==> src/rtl/muldiv_if.sv <==
// Request/response bundle for muldiv_unit.
//   start  : request pulse, sampled only while the unit is idle
//   op     : operation select (RV32M order: MUL, MULH, MULHSU, MULHU, DIV, DIVU, REM, REMU)
//   A, B   : operands (dividend/multiplicand, divisor/multiplier)
//   busy   : operation in progress
//   done   : one-cycle pulse, result valid
//   result : registered result, held until the next done or reset
//   zero   : result == 0, registered with result
interface muldiv_if #(
    parameter int unsigned WORD_SIZE = 32
) ();
    logic                 start;
    logic [2:0]           op;
    logic [WORD_SIZE-1:0] A;
    logic [WORD_SIZE-1:0] B;
    logic                 busy;
    logic                 done;
    logic [WORD_SIZE-1:0] result;
    logic                 zero;

    modport master (
        output start, op, A, B,
        input  busy, done, result, zero
    );

    modport slave (
        input  start, op, A, B,
        output busy, done, result, zero
    );
endinterface

==> src/rtl/muldiv_unit.sv <==
// Iterative radix-2 multiply/divide unit (RV32M operation set).
//   clk   : single clock, rising edge
//   rst_n : synchronous active-low reset
//   bus   : muldiv_if slave (start/op/A/B in, busy/done/result/zero out)
// Fixed latency: start sampled at edge k gives done in the cycle after edge k+WORD_SIZE+1.
// Signed operands are reduced to magnitudes at capture; sign is fixed up in DONE.
module muldiv_unit #(
    parameter int unsigned WORD_SIZE = 32
) (
    input logic      clk,
    input logic      rst_n,
    muldiv_if.slave  bus
);
    localparam int unsigned W    = WORD_SIZE;
    localparam int unsigned CntW = $clog2(WORD_SIZE + 1);

    typedef enum logic [1:0] {StIdle, StCalc, StDone} state_e;

    state_e          state_q, state_d;
    logic [CntW-1:0] cnt_q, cnt_d;
    logic [2:0]      op_q, op_d;
    logic [W-1:0]    hi_q, hi_d;    // product high half / partial remainder
    logic [W-1:0]    lo_q, lo_d;    // multiplier -> product low half / dividend -> quotient
    logic [W-1:0]    b_q, b_d;      // multiplicand or divisor magnitude
    logic            neg_q, neg_d;
    logic            dz_q, dz_d;    // divide by zero
    logic            busy_q, busy_d;
    logic            done_q, done_d;
    logic [W-1:0]    result_q, result_d;
    logic            zero_q, zero_d;

    logic            a_sgn_op, b_sgn_op, a_neg, b_neg;
    logic [W-1:0]    a_mag, b_mag;
    logic [W:0]      sum, tmp;
    logic [2*W-1:0]  prod, prod_s;
    logic [W-1:0]    res;

    always_comb begin
        state_d  = state_q;
        cnt_d    = cnt_q;
        op_d     = op_q;
        hi_d     = hi_q;
        lo_d     = lo_q;
        b_d      = b_q;
        neg_d    = neg_q;
        dz_d     = dz_q;
        done_d   = 1'b0;
        result_d = result_q;
        zero_d   = zero_q;

        // Signed A: MUL, MULH, MULHSU, DIV, REM. Signed B: MUL, MULH, DIV, REM.
        a_sgn_op = ~bus.op[0] | (bus.op == 3'd1);
        b_sgn_op = (bus.op[1:0] == 2'b00) | (bus.op == 3'd1) | (bus.op == 3'd6);
        a_neg    = a_sgn_op & bus.A[W-1];
        b_neg    = b_sgn_op & bus.B[W-1];
        a_mag    = a_neg ? -bus.A : bus.A;
        b_mag    = b_neg ? -bus.B : bus.B;

        // Shift-add step: conditional add of multiplicand, then shift {carry,hi,lo} right.
        sum = {1'b0, hi_q} + (lo_q[0] ? {1'b0, b_q} : '0);
        // Restoring divide step: shift next dividend bit into the partial remainder.
        tmp = {hi_q, lo_q[W-1]};

        prod   = {hi_q, lo_q};
        prod_s = neg_q ? -prod : prod;
        res    = '0;

        case (state_q)
            StIdle: begin
                if (bus.start) begin
                    op_d    = bus.op;
                    cnt_d   = CntW'(W);
                    hi_d    = '0;
                    lo_d    = bus.op[2] ? a_mag : b_mag;
                    b_d     = bus.op[2] ? b_mag : a_mag;
                    // REM takes the dividend sign; everything else is the XOR of operand signs.
                    neg_d   = a_neg ^ ((bus.op == 3'd6) ? 1'b0 : b_neg);
                    dz_d    = (bus.B == '0);
                    state_d = StCalc;
                end
            end
            StCalc: begin
                if (!op_q[2]) begin
                    hi_d = sum[W:1];
                    lo_d = {sum[0], lo_q[W-1:1]};
                end else if (tmp >= {1'b0, b_q}) begin
                    hi_d = W'(tmp - {1'b0, b_q});
                    lo_d = {lo_q[W-2:0], 1'b1};
                end else begin
                    hi_d = tmp[W-1:0];
                    lo_d = {lo_q[W-2:0], 1'b0};
                end
                cnt_d = cnt_q - CntW'(1);
                if (cnt_q == CntW'(1)) begin
                    state_d = StDone;
                end
            end
            StDone: begin
                case (op_q)
                    3'd0:          res = prod_s[W-1:0];
                    3'd1, 3'd2,
                    3'd3:          res = prod_s[2*W-1:W];
                    // Quotient of x/0 is all-ones regardless of sign; remainder path
                    // already yields A because the magnitude of A survives unchanged.
                    3'd4, 3'd5:    res = dz_q ? '1 : (neg_q ? -lo_q : lo_q);
                    default:       res = neg_q ? -hi_q : hi_q;
                endcase
                result_d = res;
                zero_d   = (res == '0);
                done_d   = 1'b1;
                state_d  = StIdle;
            end
            default: state_d = StIdle;
        endcase

        busy_d = (state_d != StIdle);
    end

    always_ff @(posedge clk) begin
        if (!rst_n) begin
            state_q  <= StIdle;
            cnt_q    <= '0;
            op_q     <= '0;
            hi_q     <= '0;
            lo_q     <= '0;
            b_q      <= '0;
            neg_q    <= 1'b0;
            dz_q     <= 1'b0;
            busy_q   <= 1'b0;
            done_q   <= 1'b0;
            result_q <= '0;
            zero_q   <= 1'b1;
        end else begin
            state_q  <= state_d;
            cnt_q    <= cnt_d;
            op_q     <= op_d;
            hi_q     <= hi_d;
            lo_q     <= lo_d;
            b_q      <= b_d;
            neg_q    <= neg_d;
            dz_q     <= dz_d;
            busy_q   <= busy_d;
            done_q   <= done_d;
            result_q <= result_d;
            zero_q   <= zero_d;
        end
    end

    assign bus.busy   = busy_q;
    assign bus.done   = done_q;
    assign bus.result = result_q;
    assign bus.zero   = zero_q;
endmodule

==> src/flat_wrapper.sv <==
// flat-port wrapper written by rule: the top's interface ports become plain ports
module muldiv_unit_flat 
#(
    parameter int unsigned WORD_SIZE = 32
)
  (clk, rst_n, bus_start, bus_op, bus_A, bus_B, bus_busy, bus_done, bus_result, bus_zero);
  muldiv_if #(.WORD_SIZE(WORD_SIZE)) bus_i ();
  input logic clk;
  input logic rst_n;
  input wire logic [$bits(bus_i.start)-1:0] bus_start;
  input wire logic [$bits(bus_i.op)-1:0] bus_op;
  input wire logic [$bits(bus_i.A)-1:0] bus_A;
  input wire logic [$bits(bus_i.B)-1:0] bus_B;
  output wire logic [$bits(bus_i.busy)-1:0] bus_busy;
  output wire logic [$bits(bus_i.done)-1:0] bus_done;
  output wire logic [$bits(bus_i.result)-1:0] bus_result;
  output wire logic [$bits(bus_i.zero)-1:0] bus_zero;
  assign bus_i.start = bus_start;
  assign bus_i.op = bus_op;
  assign bus_i.A = bus_A;
  assign bus_i.B = bus_B;
  assign bus_busy = bus_i.busy;
  assign bus_done = bus_i.done;
  assign bus_result = bus_i.result;
  assign bus_zero = bus_i.zero;
  muldiv_unit #(.WORD_SIZE(WORD_SIZE)) u_core (.clk(clk), .rst_n(rst_n), .bus(bus_i));
endmodule
==> config.mk <==
export PLATFORM = asap7
export DESIGN_NAME = muldiv_unit_flat
export DESIGN_NICKNAME = d
export VERILOG_FILES = /design/src/rtl/muldiv_if.sv /design/src/rtl/muldiv_unit.sv /design/src/flat_wrapper.sv
export SDC_FILE = /design/constraint.sdc
export NUM_CORES = 1
export LEC_CHECK = 0
export BUFFER_PORTS_ARGS = -buffer_cell BUFx2_ASAP7_75t_R
export CAP_MARGIN = 20
export CORE_ASPECT_RATIO = 0.7
export CORE_MARGIN = 2.5
export CORE_UTILIZATION = 28
export CORNER = WC
export CTS_CLUSTER_SIZE = 30
export DETAILED_ROUTE_END_ITERATION = 12
export SETUP_SLACK_MARGIN = 5.0
export SYNTH_ARGS = -nofsm -noshare
export SYNTH_HDL_FRONTEND = slang
export SYNTH_SLANG_ARGS = --single-unit
==> constraint.sdc <==
# times in ps, capacitances in fF
create_clock -name clk -period 2740 [get_ports clk]
set_input_delay 548 -clock clk [delete_from_list [all_inputs] [get_ports clk]]
set_output_delay 548 -clock clk [all_outputs]
set_load 5 [all_outputs]
==> results of run 1 <==
[area by class of cell]
class | count | area [um^2]
clock buffer | 25 | 7.06
clock inverter | 7 | 0.889
fill | 4178 | 645
inverter | 133 | 5.89
multi-input combinational | 1732 | 194
sequential | 144 | 42.1
tap | 233 | 6.79
timing repair buffer | 152 | 11.2
[critical path, delay by kind of cell]
kind / cells / cell delay, ps
XOR/XNOR: 1 / 63
AO/OA/AOI/OAI: 2 / 99
AND/OR/NAND/NOR: 8 / 596
buffers and inverters: 1 / 29
[state kept, by name (all words and copies together), names as in the netlist]
register and flops:
u_core.op_q 3, u_core.hi_q 32, u_core.bus.done 1, u_core.bus.zero 1, u_core.lo_q 32, u_core.bus.result 32, u_core.state_q 2, u_core.cnt_q 6
u_core.bus.busy 1, u_core.b_q 32, u_core.neg_q 1, u_core.dz_q 1
[through the flow]
stage                     std cells  cell area [um^2]  worst slack, ps
final                          2426               268             1501
after global routing           2426               268             1491
after CTS                      2426               268             1509
after detailed placement       2394               260             1393
after global placement         2394               260             1396
after floorplan                2255               260             1455
[synthesized netlist by cell type (3+ instances only)]
master / instances / share of area
AO32x1: 30 / 0.013
OA31x2: 7 / 0.0059
XOR2x2: 63 / 0.039
AO21x1: 245 / 0.082
XNOR2x2: 196 / 0.12
AOI221x1: 5 / 0.0039
AO221x1: 43 / 0.024
AOI21x1: 19 / 0.0085
AND3x1: 91 / 0.031
OAI21x1: 24 / 0.011
AO211x2: 3 / 0.0027
AND5x1: 23 / 0.010
AND2x2: 221 / 0.074
OR2x2: 50 / 0.017
OA211x2: 118 / 0.053
OR4x1: 16 / 0.0063
AND4x1: 42 / 0.016
OR5x1: 11 / 0.0049
OAI22x1: 29 / 0.016
BUFx2: 235 / 0.066
INVx1: 132 / 0.022
AO31x2: 7 / 0.0063
NAND3x1: 6 / 0.0037
AO22x1: 12 / 0.0061
OR3x1: 76 / 0.026
AO222x2: 15 / 0.010
NAND2x1: 110 / 0.037
DFFHQNx1: 144 / 0.16
NOR2x1: 92 / 0.031
NOR3x1: 6 / 0.0037
OA21x2: 95 / 0.037
BUFx3: 11 / 0.0037
AOI22x1: 6 / 0.0034
AOI211x1: 23 / 0.015
MAJx2: 39 / 0.020
OA22x2: 4 / 0.0022
[cells by family (layout without fill, tap and decap cells)]
logic type | Yosys count | after routing
flops | 144 | 144
xor+xnor | 259 | 259
fa+ha+maj | 41 | 41
compound gates | 688 | 688
buf+inv | 379 | 317
simple gates | 744 | 744
[path summary, 6_finish.rpt]
check                                                          end  slack, ps  cells past startpoint
worst min register to register  u_core.bus.result[27]$_SDFFE_PN0P_        101                      2
worst max-delay path                  u_core.lo_q[30]$_SDFFE_PN0P_       1501                     12
worst max register to register         u_core.hi_q[6]$_SDFFE_PN0P_       1766                     11
worst min-delay path            u_core.bus.result[27]$_SDFFE_PN0P_        101                      2
[where the power goes]
| group | total, uW | switching (uW) | internal (uW) |
|---|---|---|---|
| clock | 69.7 | 25.3 | 44.3 |
| combinational | 111 | 52.4 | 55.7 |
| sequential | 63.0 | 8.31 | 54.3 |
[layout by cell type (no fill, tap or decap), types with 16 or more instances in the layout]
cell / n
OR3x1: 76
NOR2x1: 92
OAI21x1: 24
AOI211x1: 23
OR4x1: 16
AO32x1: 30
AO21x1: 245
AND5x1: 23
XNOR2x2: 196
NAND2x1: 110
BUFx16f: 16
AND2x2: 221
OAI22x1: 29
AO221x1: 43
OR2x2: 50
XOR2x2: 63
OA21x2: 95
BUFx2: 149
DFFHQNx1: 141
INVx1: 129
AND3x1: 91
AND4x1: 42
OA211x2: 118
MAJx2: 39
AOI21x1: 19
[routing by layer]
layer  track usage  up-vias
M5         0.00949        4
M6               0        0
M3           0.115     1948
M7               0        -
M2           0.207    12200
M1               -     7784
M4          0.0461      128
==> impl_metrics.env, run 1 <==
export IMPL_top_layer_used="M6"
export IMPL_htree_levels=4
export IMPL_timing_rr_start="u_core.hi_q[5]$_SDFFE_PN0P_"
export IMPL_startpoint_type="input port"
export IMPL_hold_viol=0
export IMPL_syn_inst=2255
export IMPL_crit_path_max_fanout=9
export IMPL_syn_area_per_cell_um2=0.115
export IMPL_via_per_inst=9.10
export IMPL_grt_max_degree=57
export IMPL_wirelength_um=8450
export IMPL_clkSinkCount=144
export IMPL_grt_pass1_wl_um=11700
export IMPL_synthFlopType="DFFHQNx1"
export IMPL_fp_dieW_um=41.4
export IMPL_critPathCaptureType="register"
export IMPL_post_route_period_util=0.452
export IMPL_m2_length_um=3570
export IMPL_ys_warn_count=1
export IMPL_max_slew_margin_rel=0.144
export IMPL_postCtsSetupBuffers=0
export IMPL_cap_viol_max_count=0
export IMPL_critPathKind="in -> reg"
export IMPL_insertion_delay_ps=122
export IMPL_synth_seq_cells=144
export IMPL_powerDensity_mw_per_mm2=911
export IMPL_cts_tree="done"
export IMPL_grt_ovfl_total=0
export IMPL_area_growth_syn_to_layout_pct=3.09
export IMPL_grt_pass1_vias=17400
export IMPL_cts_buffer_depth=2
export IMPL_ctsResizeCount=0
export IMPL_final_setup_tns_ps=0
export IMPL_finalMaxSlewViolations=0
export IMPL_die_h_um=30.5
export IMPL_wl_m3_um=3160
export IMPL_fin_nets=2252
export IMPL_vias=22100
export IMPL_fmax_mhz=807
export IMPL_initial_core_util=0.285
export IMPL_io_buffers=104
export IMPL_synthArstFlopShare=0
export IMPL_worstMarginPinSlew_ps=274
export IMPL_arrival_ps=1338
export IMPL_wl_m4_um=1580
export IMPL_die_area_mm2=0.00126
export IMPL_synth_nets=2327
export IMPL_p_leak_uw=3.59
export IMPL_gp_congestion=0.628
export IMPL_dr_pass1_iters=4
export IMPL_wl_per_cell_um=3.48
export IMPL_syn_area_um2=260
export IMPL_crit_top_cell="OR4x1"
export IMPL_drc=0
export IMPL_num_rows=93
export IMPL_crit_path_start="bus_B[3]"
export IMPL_dpl_hpwl_um=6630
export IMPL_synth_seq_area_share=0.162
export IMPL_min_period_ps=1239
export IMPL_core_area_um2=913
export IMPL_max_vdd_ir_drop_mv=0.537
export IMPL_power_uw=244
export IMPL_hold_slack_ps=101
export IMPL_synth_compound_area_frac=0.304
export IMPL_synth_cell_types=40
export IMPL_cpPeakStageDelay_ps=109
export IMPL_synth_xor_area_frac=0.160
export IMPL_cp_slowest_cell="OR4x1"
export IMPL_synth_comb_area_leader="compound AO/OA/AOI/OAI gates"
export IMPL_diodes=0
export IMPL_fin_skew_ps=13.2
export IMPL_hold_path_startpoint="u_core.bus.result[27]$_SDFFE_PN0P_"
export IMPL_final_util=0.294
export IMPL_clock_root_buffer="BUFx8"
export IMPL_cts_buffers=17
export IMPL_synthAdderAreaFrac=0.0213
export IMPL_drive_above_1_share=0.461
export IMPL_rsz0062_at_grt="false"
export IMPL_min_path_type="reg -> reg"
export IMPL_hold_buffers=0
export IMPL_clk_pin_slew_ps=20
export IMPL_outcome="finished clean"
export IMPL_worstPathRequired_ps=2839
export IMPL_setup_viol=0
export IMPL_crit_chain="BUFx2, OR5x1, OR4x1, OR4x1, OR5x1, OR4x1, OR3x1, OR3x1, NAND2x1, XNOR2x2, OA211x2, OA211x2"
export IMPL_io_pins=105
export IMPL_drt_initial_drc_count=567
export IMPL_grtUsageTotal=0.0763
export IMPL_synthSimpleGateAreaFrac=0.261
export IMPL_antenna_left=0
No activity file was read; power rests on OpenSTA's default activity.
==> inputs of run 2 (changes only) <==
ABC_AREA = 1   (was not set)
clock period = 1247 ps   (was 2740 ps; I/O delays follow)
==> run 2 against run 1 <==
Net effect: count of clock-buffer cells in the layout is 5 lower; global-route usage grew 0.38 points; die area up 9.3%; worst setup slack worse by 1100 ps; synthesized area grew 11%; via count is 9.6% higher; sequential power grew 130%; total power increased to 2.7 times the previous value; clock power grew 100%; flip-flop and latch count unchanged; register-to-register slack got worse by 1400 ps; final area rose by 12%; highest routed layer unchanged.
==> impl_metrics.env, run 2 <==
export IMPL_synthFlopType="DFFHQNx1"
export IMPL_p_leak_uw=3.87
export IMPL_syn_area_um2=288
export IMPL_cts_buffer_depth=2
export IMPL_core_area_mm2=0.00101
export IMPL_synth_seq_cells=144
export IMPL_synth_nets=2770
export IMPL_min_period_ps=874
export IMPL_area_growth_syn_to_layout_pct=3.95
export IMPL_diodes=0
export IMPL_rsz0062_at_grt="false"
export IMPL_startpoint_type="register"
export IMPL_gp_congestion=0.626
export IMPL_syn_area_per_cell_um2=0.107
export IMPL_max_vdd_ir_drop_mv=1.22
export IMPL_ctsResizeCount=0
export IMPL_syn_inst=2698
export IMPL_synth_common_cells="INVx1 (325), NAND2x1 (275), NOR2x1 (270)"
export IMPL_initial_core_util=0.285
export IMPL_outcome="finished clean"
export IMPL_die_h_um=31.8
export IMPL_arrival_ps=984
export IMPL_final_setup_tns_ps=0
export IMPL_synth_seq_area_share=0.146
export IMPL_synth_cell_types=48
export IMPL_vias=24200
export IMPL_critPathKind="reg -> reg"
export IMPL_io_buffers=104
export IMPL_synthArstFlopShare=0
export IMPL_synth_area_leaders="DFFHQNx1 (15%), AOI21x1 (9.1%), NAND2x1 (8.3%), NOR2x1 (8.2%), OAI21x1 (8.2%)"
export IMPL_grt_max_degree=62
export IMPL_fin_skew_ps=11.2
export IMPL_hold_slack_ps=87.7
export IMPL_cap_viol_max_count=0
export IMPL_grt_pass1_wl_um=13300
export IMPL_synth_most_common_cell="INVx1"
export IMPL_critPathCaptureType="register"
export IMPL_synth_top_area_frac=0.146
export IMPL_io_pins=105
export IMPL_clkSinkCount=144
export IMPL_dr_pass1_iters=6
export IMPL_hold_viol=0
export IMPL_antenna_left=0
export IMPL_finalMaxSlewViolations=0
export IMPL_worstMarginPinSlew_ps=262
export IMPL_cts_buffers=17
export IMPL_drt_initial_drc_count=375
export IMPL_grtUsageTotal=0.0801
export IMPL_drive_above_1_share=0.289
export IMPL_dpl_instance_area_um2=292
export IMPL_clk_pin_slew_ps=20
export IMPL_grt_ovfl_total=0
export IMPL_postCtsSetupBuffers=0
export IMPL_regArea_um2=42.0
export IMPL_max_slew_margin_rel=0.182
export IMPL_dpl_hpwl_um=7880
export IMPL_clock_root_buffer="BUFx8"
export IMPL_worstPathRequired_ps=1357
export IMPL_final_cell_mix="INVx1 (319), NAND2x1 (275), NOR2x1 (270)"
export IMPL_grt_pass1_vias=20200
export IMPL_power_uw=654
export IMPL_crit_path_max_fanout=43
export IMPL_die_area_mm2=0.00138
export IMPL_wl_per_cell_um=3.20
export IMPL_post_route_period_util=0.701
export IMPL_fill_cells=4722
export IMPL_fmax_mhz=1140
export IMPL_hold_buffers=0
export IMPL_synth_area_leader_cell="DFFHQNx1"
export IMPL_layout_commonest_cell="INVx1"
export IMPL_cts_tree="done"
export IMPL_fin_nets=2775
export IMPL_drc=0
export IMPL_multiInputGateArea_um2=217
export IMPL_num_rows=98
export IMPL_final_util=0.296
export IMPL_setup_viol=0
export IMPL_ys_warn_count=1
export IMPL_htree_levels=4
export IMPL_wirelength_um=9480
export IMPL_fp_dieW_um=43.3
export IMPL_powerDensity_mw_per_mm2=2180
export IMPL_min_path_type="reg -> reg"
export IMPL_insertion_delay_ps=124
export IMPL_via_per_inst=8.17
export IMPL_finalInstanceArea_um2=300
[run 2: cell types whose count changed after synthesis, sizes merged, moves of 148 or more]
cell,before,now
AOI21,19,225
INV,133,344
NAND2,110,301
NOR2,92,281
OAI21,24,202
XNOR2,196,48
[run 2: cells by family (layout without fill, tap and decap cells)]
family          Yosys count  count (layout)  share of synthesized area
compound gates          947             947                      0.354
xor+xnor                144             144                     0.0806
fa+ha+maj                 5               5                    0.00278
buf+inv                 492             510                      0.101
flops                   144             144                      0.146
simple gates            966             966                      0.316
[run 2: worst paths after layout]
kind | startpoint | end | cells past startpoint | slack, ps
setup / recovery | u_core.op_q[2]$_SDFFE_PN0P_ | u_core.bus.zero$_SDFFE_PN1P_ | 15 | 373
hold / removal | u_core.bus.result[25]$_SDFFE_PN0P_ | u_core.bus.result[25]$_SDFFE_PN0P_ | 1 | 88
setup reg to reg | u_core.op_q[2]$_SDFFE_PN0P_ | u_core.bus.zero$_SDFFE_PN1P_ | 15 | 373
hold reg to reg | u_core.bus.result[25]$_SDFFE_PN0P_ | u_core.bus.result[25]$_SDFFE_PN0P_ | 1 | 88
[run 2: layer usage]
| metal | routed length [um] | vias up | GRT usage |
|---|---|---|---|
| M4 | 1730 | 109 | 0.0522 |
| M5 | 109 | 4 | 0.00709 |
| M1 | - | 8845 | - |
| M6 | 3 | 0 | 0 |
| M7 | 0 | - | 0 |
| M2 | 4040 | 13300 | 0.209 |
| M3 | 3600 | 1930 | 0.126 |
[run 2: critical path, stage by stage, from the launching register on]
cell and delay [ps]:
DFFHQNx3 180, INVx3 127, AND3x1 65, BUFx2 71, INVx1 25, BUFx2 82, NAND2x1 45, INVx1 42
AOI21x1 33, NOR3x1 25, NAND2x1 33, NOR2x1 25, NAND2x1 22, NOR2x1 28, NAND3x1 23, OAI21x1 18
[run 2: cell type report]
type,instances,share of cell area
flip-flops and latches,144,0.140
clock buffers,20,0.0197
well taps,246,0.0239
clock inverters,12,0.00676
repair buffers,134,0.0329
multi-input cells,2062,0.724
inverters,344,0.0519
[run 2: stage by stage]
stage          setup slack [ps]  std cells
2_1_floorplan               576       2698
3_3_place_gp                404       2930
3_5_place_dp                403       2930
4_1_cts                     397       2962
5_1_grt                     343       2962
6_report                    373       2962
[run 2: where the power goes]
part	internal [uW]	leakage, uW	total (uW)	switching (uW)
sequential	123	0.383	143	20.1
combinational	147	3.34	369	219
clock	84.2	0.148	142	57.6
==> inputs of run 3 (changes only) <==
ABC_AREA = 0   (was 1)
clock period = 810 ps   (was 1247 ps; I/O delays follow)
==> run 3 against run 2 <==
Net effect: final area is 6.2% lower; count of clock-buffer cells in the layout stayed put; total power is 27% higher; largest cell class unchanged; critical path depth is 3 lower; maximum frequency is 11% higher; die area is 8.5% lower; clock skew is 5.6 ps higher; first-iteration DRC count is 99% higher; sequential share of layout area is 0.94 points higher; worst setup slack worse by 350 ps; wire length is 7.0% lower; clock power is 63% higher; critical path type unchanged; largest power group unchanged.
==> impl_metrics.env, run 3 (synthesis gave the netlist of run 1 again) <==
export IMPL_wirelength_um=8820
export IMPL_worstMarginPinSlew_ps=215
export IMPL_cts_buffer_depth=2
export IMPL_finalMaxSlewViolations=0
export IMPL_fin_skew_ps=16.7
export IMPL_worstPathRequired_ps=909
export IMPL_critPathKind="reg -> reg"
export IMPL_die_h_um=30.5
export IMPL_clk_pin_slew_ps=21
export IMPL_outcome="finished clean"
export IMPL_max_slew_margin_rel=0.327
export IMPL_crit_path_max_fanout=6
export IMPL_grtUsageTotal=0.0801
export IMPL_critPathCaptureType="register"
export IMPL_via_per_inst=8.79
export IMPL_vias=22700
export IMPL_wl_per_cell_um=3.42
export IMPL_setup_viol=0
export IMPL_gp_congestion=0.625
export IMPL_layout_commonest_cell="BUFx2"
export IMPL_p_leak_uw=3.86
export IMPL_clkSinkCount=144
export IMPL_powerDensity_mw_per_mm2=2970
export IMPL_clock_root_buffer="BUFx8"
export IMPL_postCtsSetupBuffers=0
export IMPL_multiInputGateArea_um2=194
export IMPL_ctsResizeCount=0
export IMPL_antenna_left=0
export IMPL_max_vdd_ir_drop_mv=1.68
export IMPL_num_rows=93
export IMPL_rsz0062_at_grt="false"
export IMPL_io_pins=105
export IMPL_dpl_hpwl_um=7250
export IMPL_dpl_worst_slack_ps=-9.54
export IMPL_io_buffers=104
export IMPL_final_util=0.308
export IMPL_fp_dieW_um=41.4
export IMPL_finalNonFillerCells=2580
export IMPL_min_period_ps=791
export IMPL_area_growth_syn_to_layout_pct=8.09
export IMPL_grt_pass1_vias=18100
export IMPL_startpoint_type="register"
export IMPL_hold_slack_ps=101
export IMPL_post_route_period_util=0.977
export IMPL_grt_max_degree=81
export IMPL_drive_above_1_share=0.497
export IMPL_hold_buffers=0
export IMPL_htree_levels=4
export IMPL_final_cell_mix="BUFx2 (279), AO21x1 (245), AND2x2 (221)"
export IMPL_drc=0
export IMPL_initial_core_util=0.285
export IMPL_fmax_mhz=1260
export IMPL_insertion_delay_ps=126
export IMPL_dp_cells=2548
export IMPL_min_path_type="reg -> reg"
export IMPL_dr_pass1_iters=4
export IMPL_fill_cells=4230
export IMPL_regArea_um2=42.1
export IMPL_hold_viol=0
export IMPL_grt_pass1_wl_um=12200
export IMPL_arrival_ps=890
export IMPL_die_area_mm2=0.00126
export IMPL_setup_slack_ps=18.9
export IMPL_drt_initial_drc_count=748
export IMPL_cts_tree="done"
export IMPL_diodes=0
export IMPL_cts_buffers=17
export IMPL_core_area_um2=913
export IMPL_fin_nets=2406
export IMPL_cap_viol_max_count=0
export IMPL_grt_ovfl_total=0
==> run 3: cell types whose count changed in the layout (fill, tap and decap cells not counted), moves of 41 or more <==
cell / change
XNOR2x2: +158
NAND2x1: -165
NOR2x1: -178
OAI21x1: -178
AND2x2: +44
OA21x2: -107
OR3x1: +42
BUFx2: +147
OA211x2: +105
INVx1: -191
AO221x1: +41
AOI21x1: -206
==> run 3: final cells by class <==
type                    instances  area share
multi-input cells            1732       0.691
flip-flops and latches        144       0.150
clock inverters                12     0.00903
inverters                     133      0.0210
repair buffers                306      0.0833
well taps                     233      0.0242
clock buffers                  20      0.0223
==> run 3: metal layers <==
layer / global-route usage / wire (um) / vias up
M7: 0 / 0 / -
M6: 0.00134 / 16 / 0
M5: 0.0111 / 165 / 6
M4: 0.0511 / 1670 / 127
M3: 0.118 / 3230 / 2034
M2: 0.216 / 3740 / 12400
M1: - / - / 8092
==> run 3: path summary, 6_finish.rpt <==
path	from	endpoint	cells past startpoint	slack [ps]
max	u_core.lo_q[22]$_SDFFE_PN0P_	u_core.bus.zero$_SDFFE_PN1P_	12	19
min	u_core.bus.result[27]$_SDFFE_PN0P_	u_core.bus.result[27]$_SDFFE_PN0P_	2	101
max reg2reg	u_core.lo_q[22]$_SDFFE_PN0P_	u_core.bus.zero$_SDFFE_PN1P_	12	19
min reg2reg	u_core.bus.result[27]$_SDFFE_PN0P_	u_core.bus.result[27]$_SDFFE_PN0P_	2	101
==> run 3: where the power goes <==
| part | internal (uW) | leakage, uW | total [uW] | switching (uW) |
|---|---|---|---|---|
| combinational | 201 | 3.31 | 398 | 194 |
| sequential | 184 | 0.386 | 204 | 19.7 |
| clock | 140 | 0.160 | 232 | 92.0 |
| total | 524 | 3.86 | 834 | 306 |
==> run 3: critical path, cell delays in order, from the launching register on <==
cell and delay (ps):
DFFHQNx1 139, AND2x2 60, AND5x1 64, BUFx2 44
AND3x1 57, NOR2x1 27, AO32x1 53, AO21x1 40
OR5x1 73, OR5x1 73, OR5x1 77, NOR2x1 23
AO31x2 33
==> run 3: per-stage QoR <==
| step | instance area, um^2 | setup TNS [ps] | total power [uW] |
|---|---|---|---|
| 5_1_grt | 281 | 0 | 852 |
| 4_1_cts | 281 | 0 | 826 |
| 2_1_floorplan | 261 | -648 | 532 |
| 6_report | 281 | 0 | 834 |
| 3_3_place_gp | 272 | -28.1 | 600 |
| 3_5_place_dp | 272 | -34.7 | 599 |
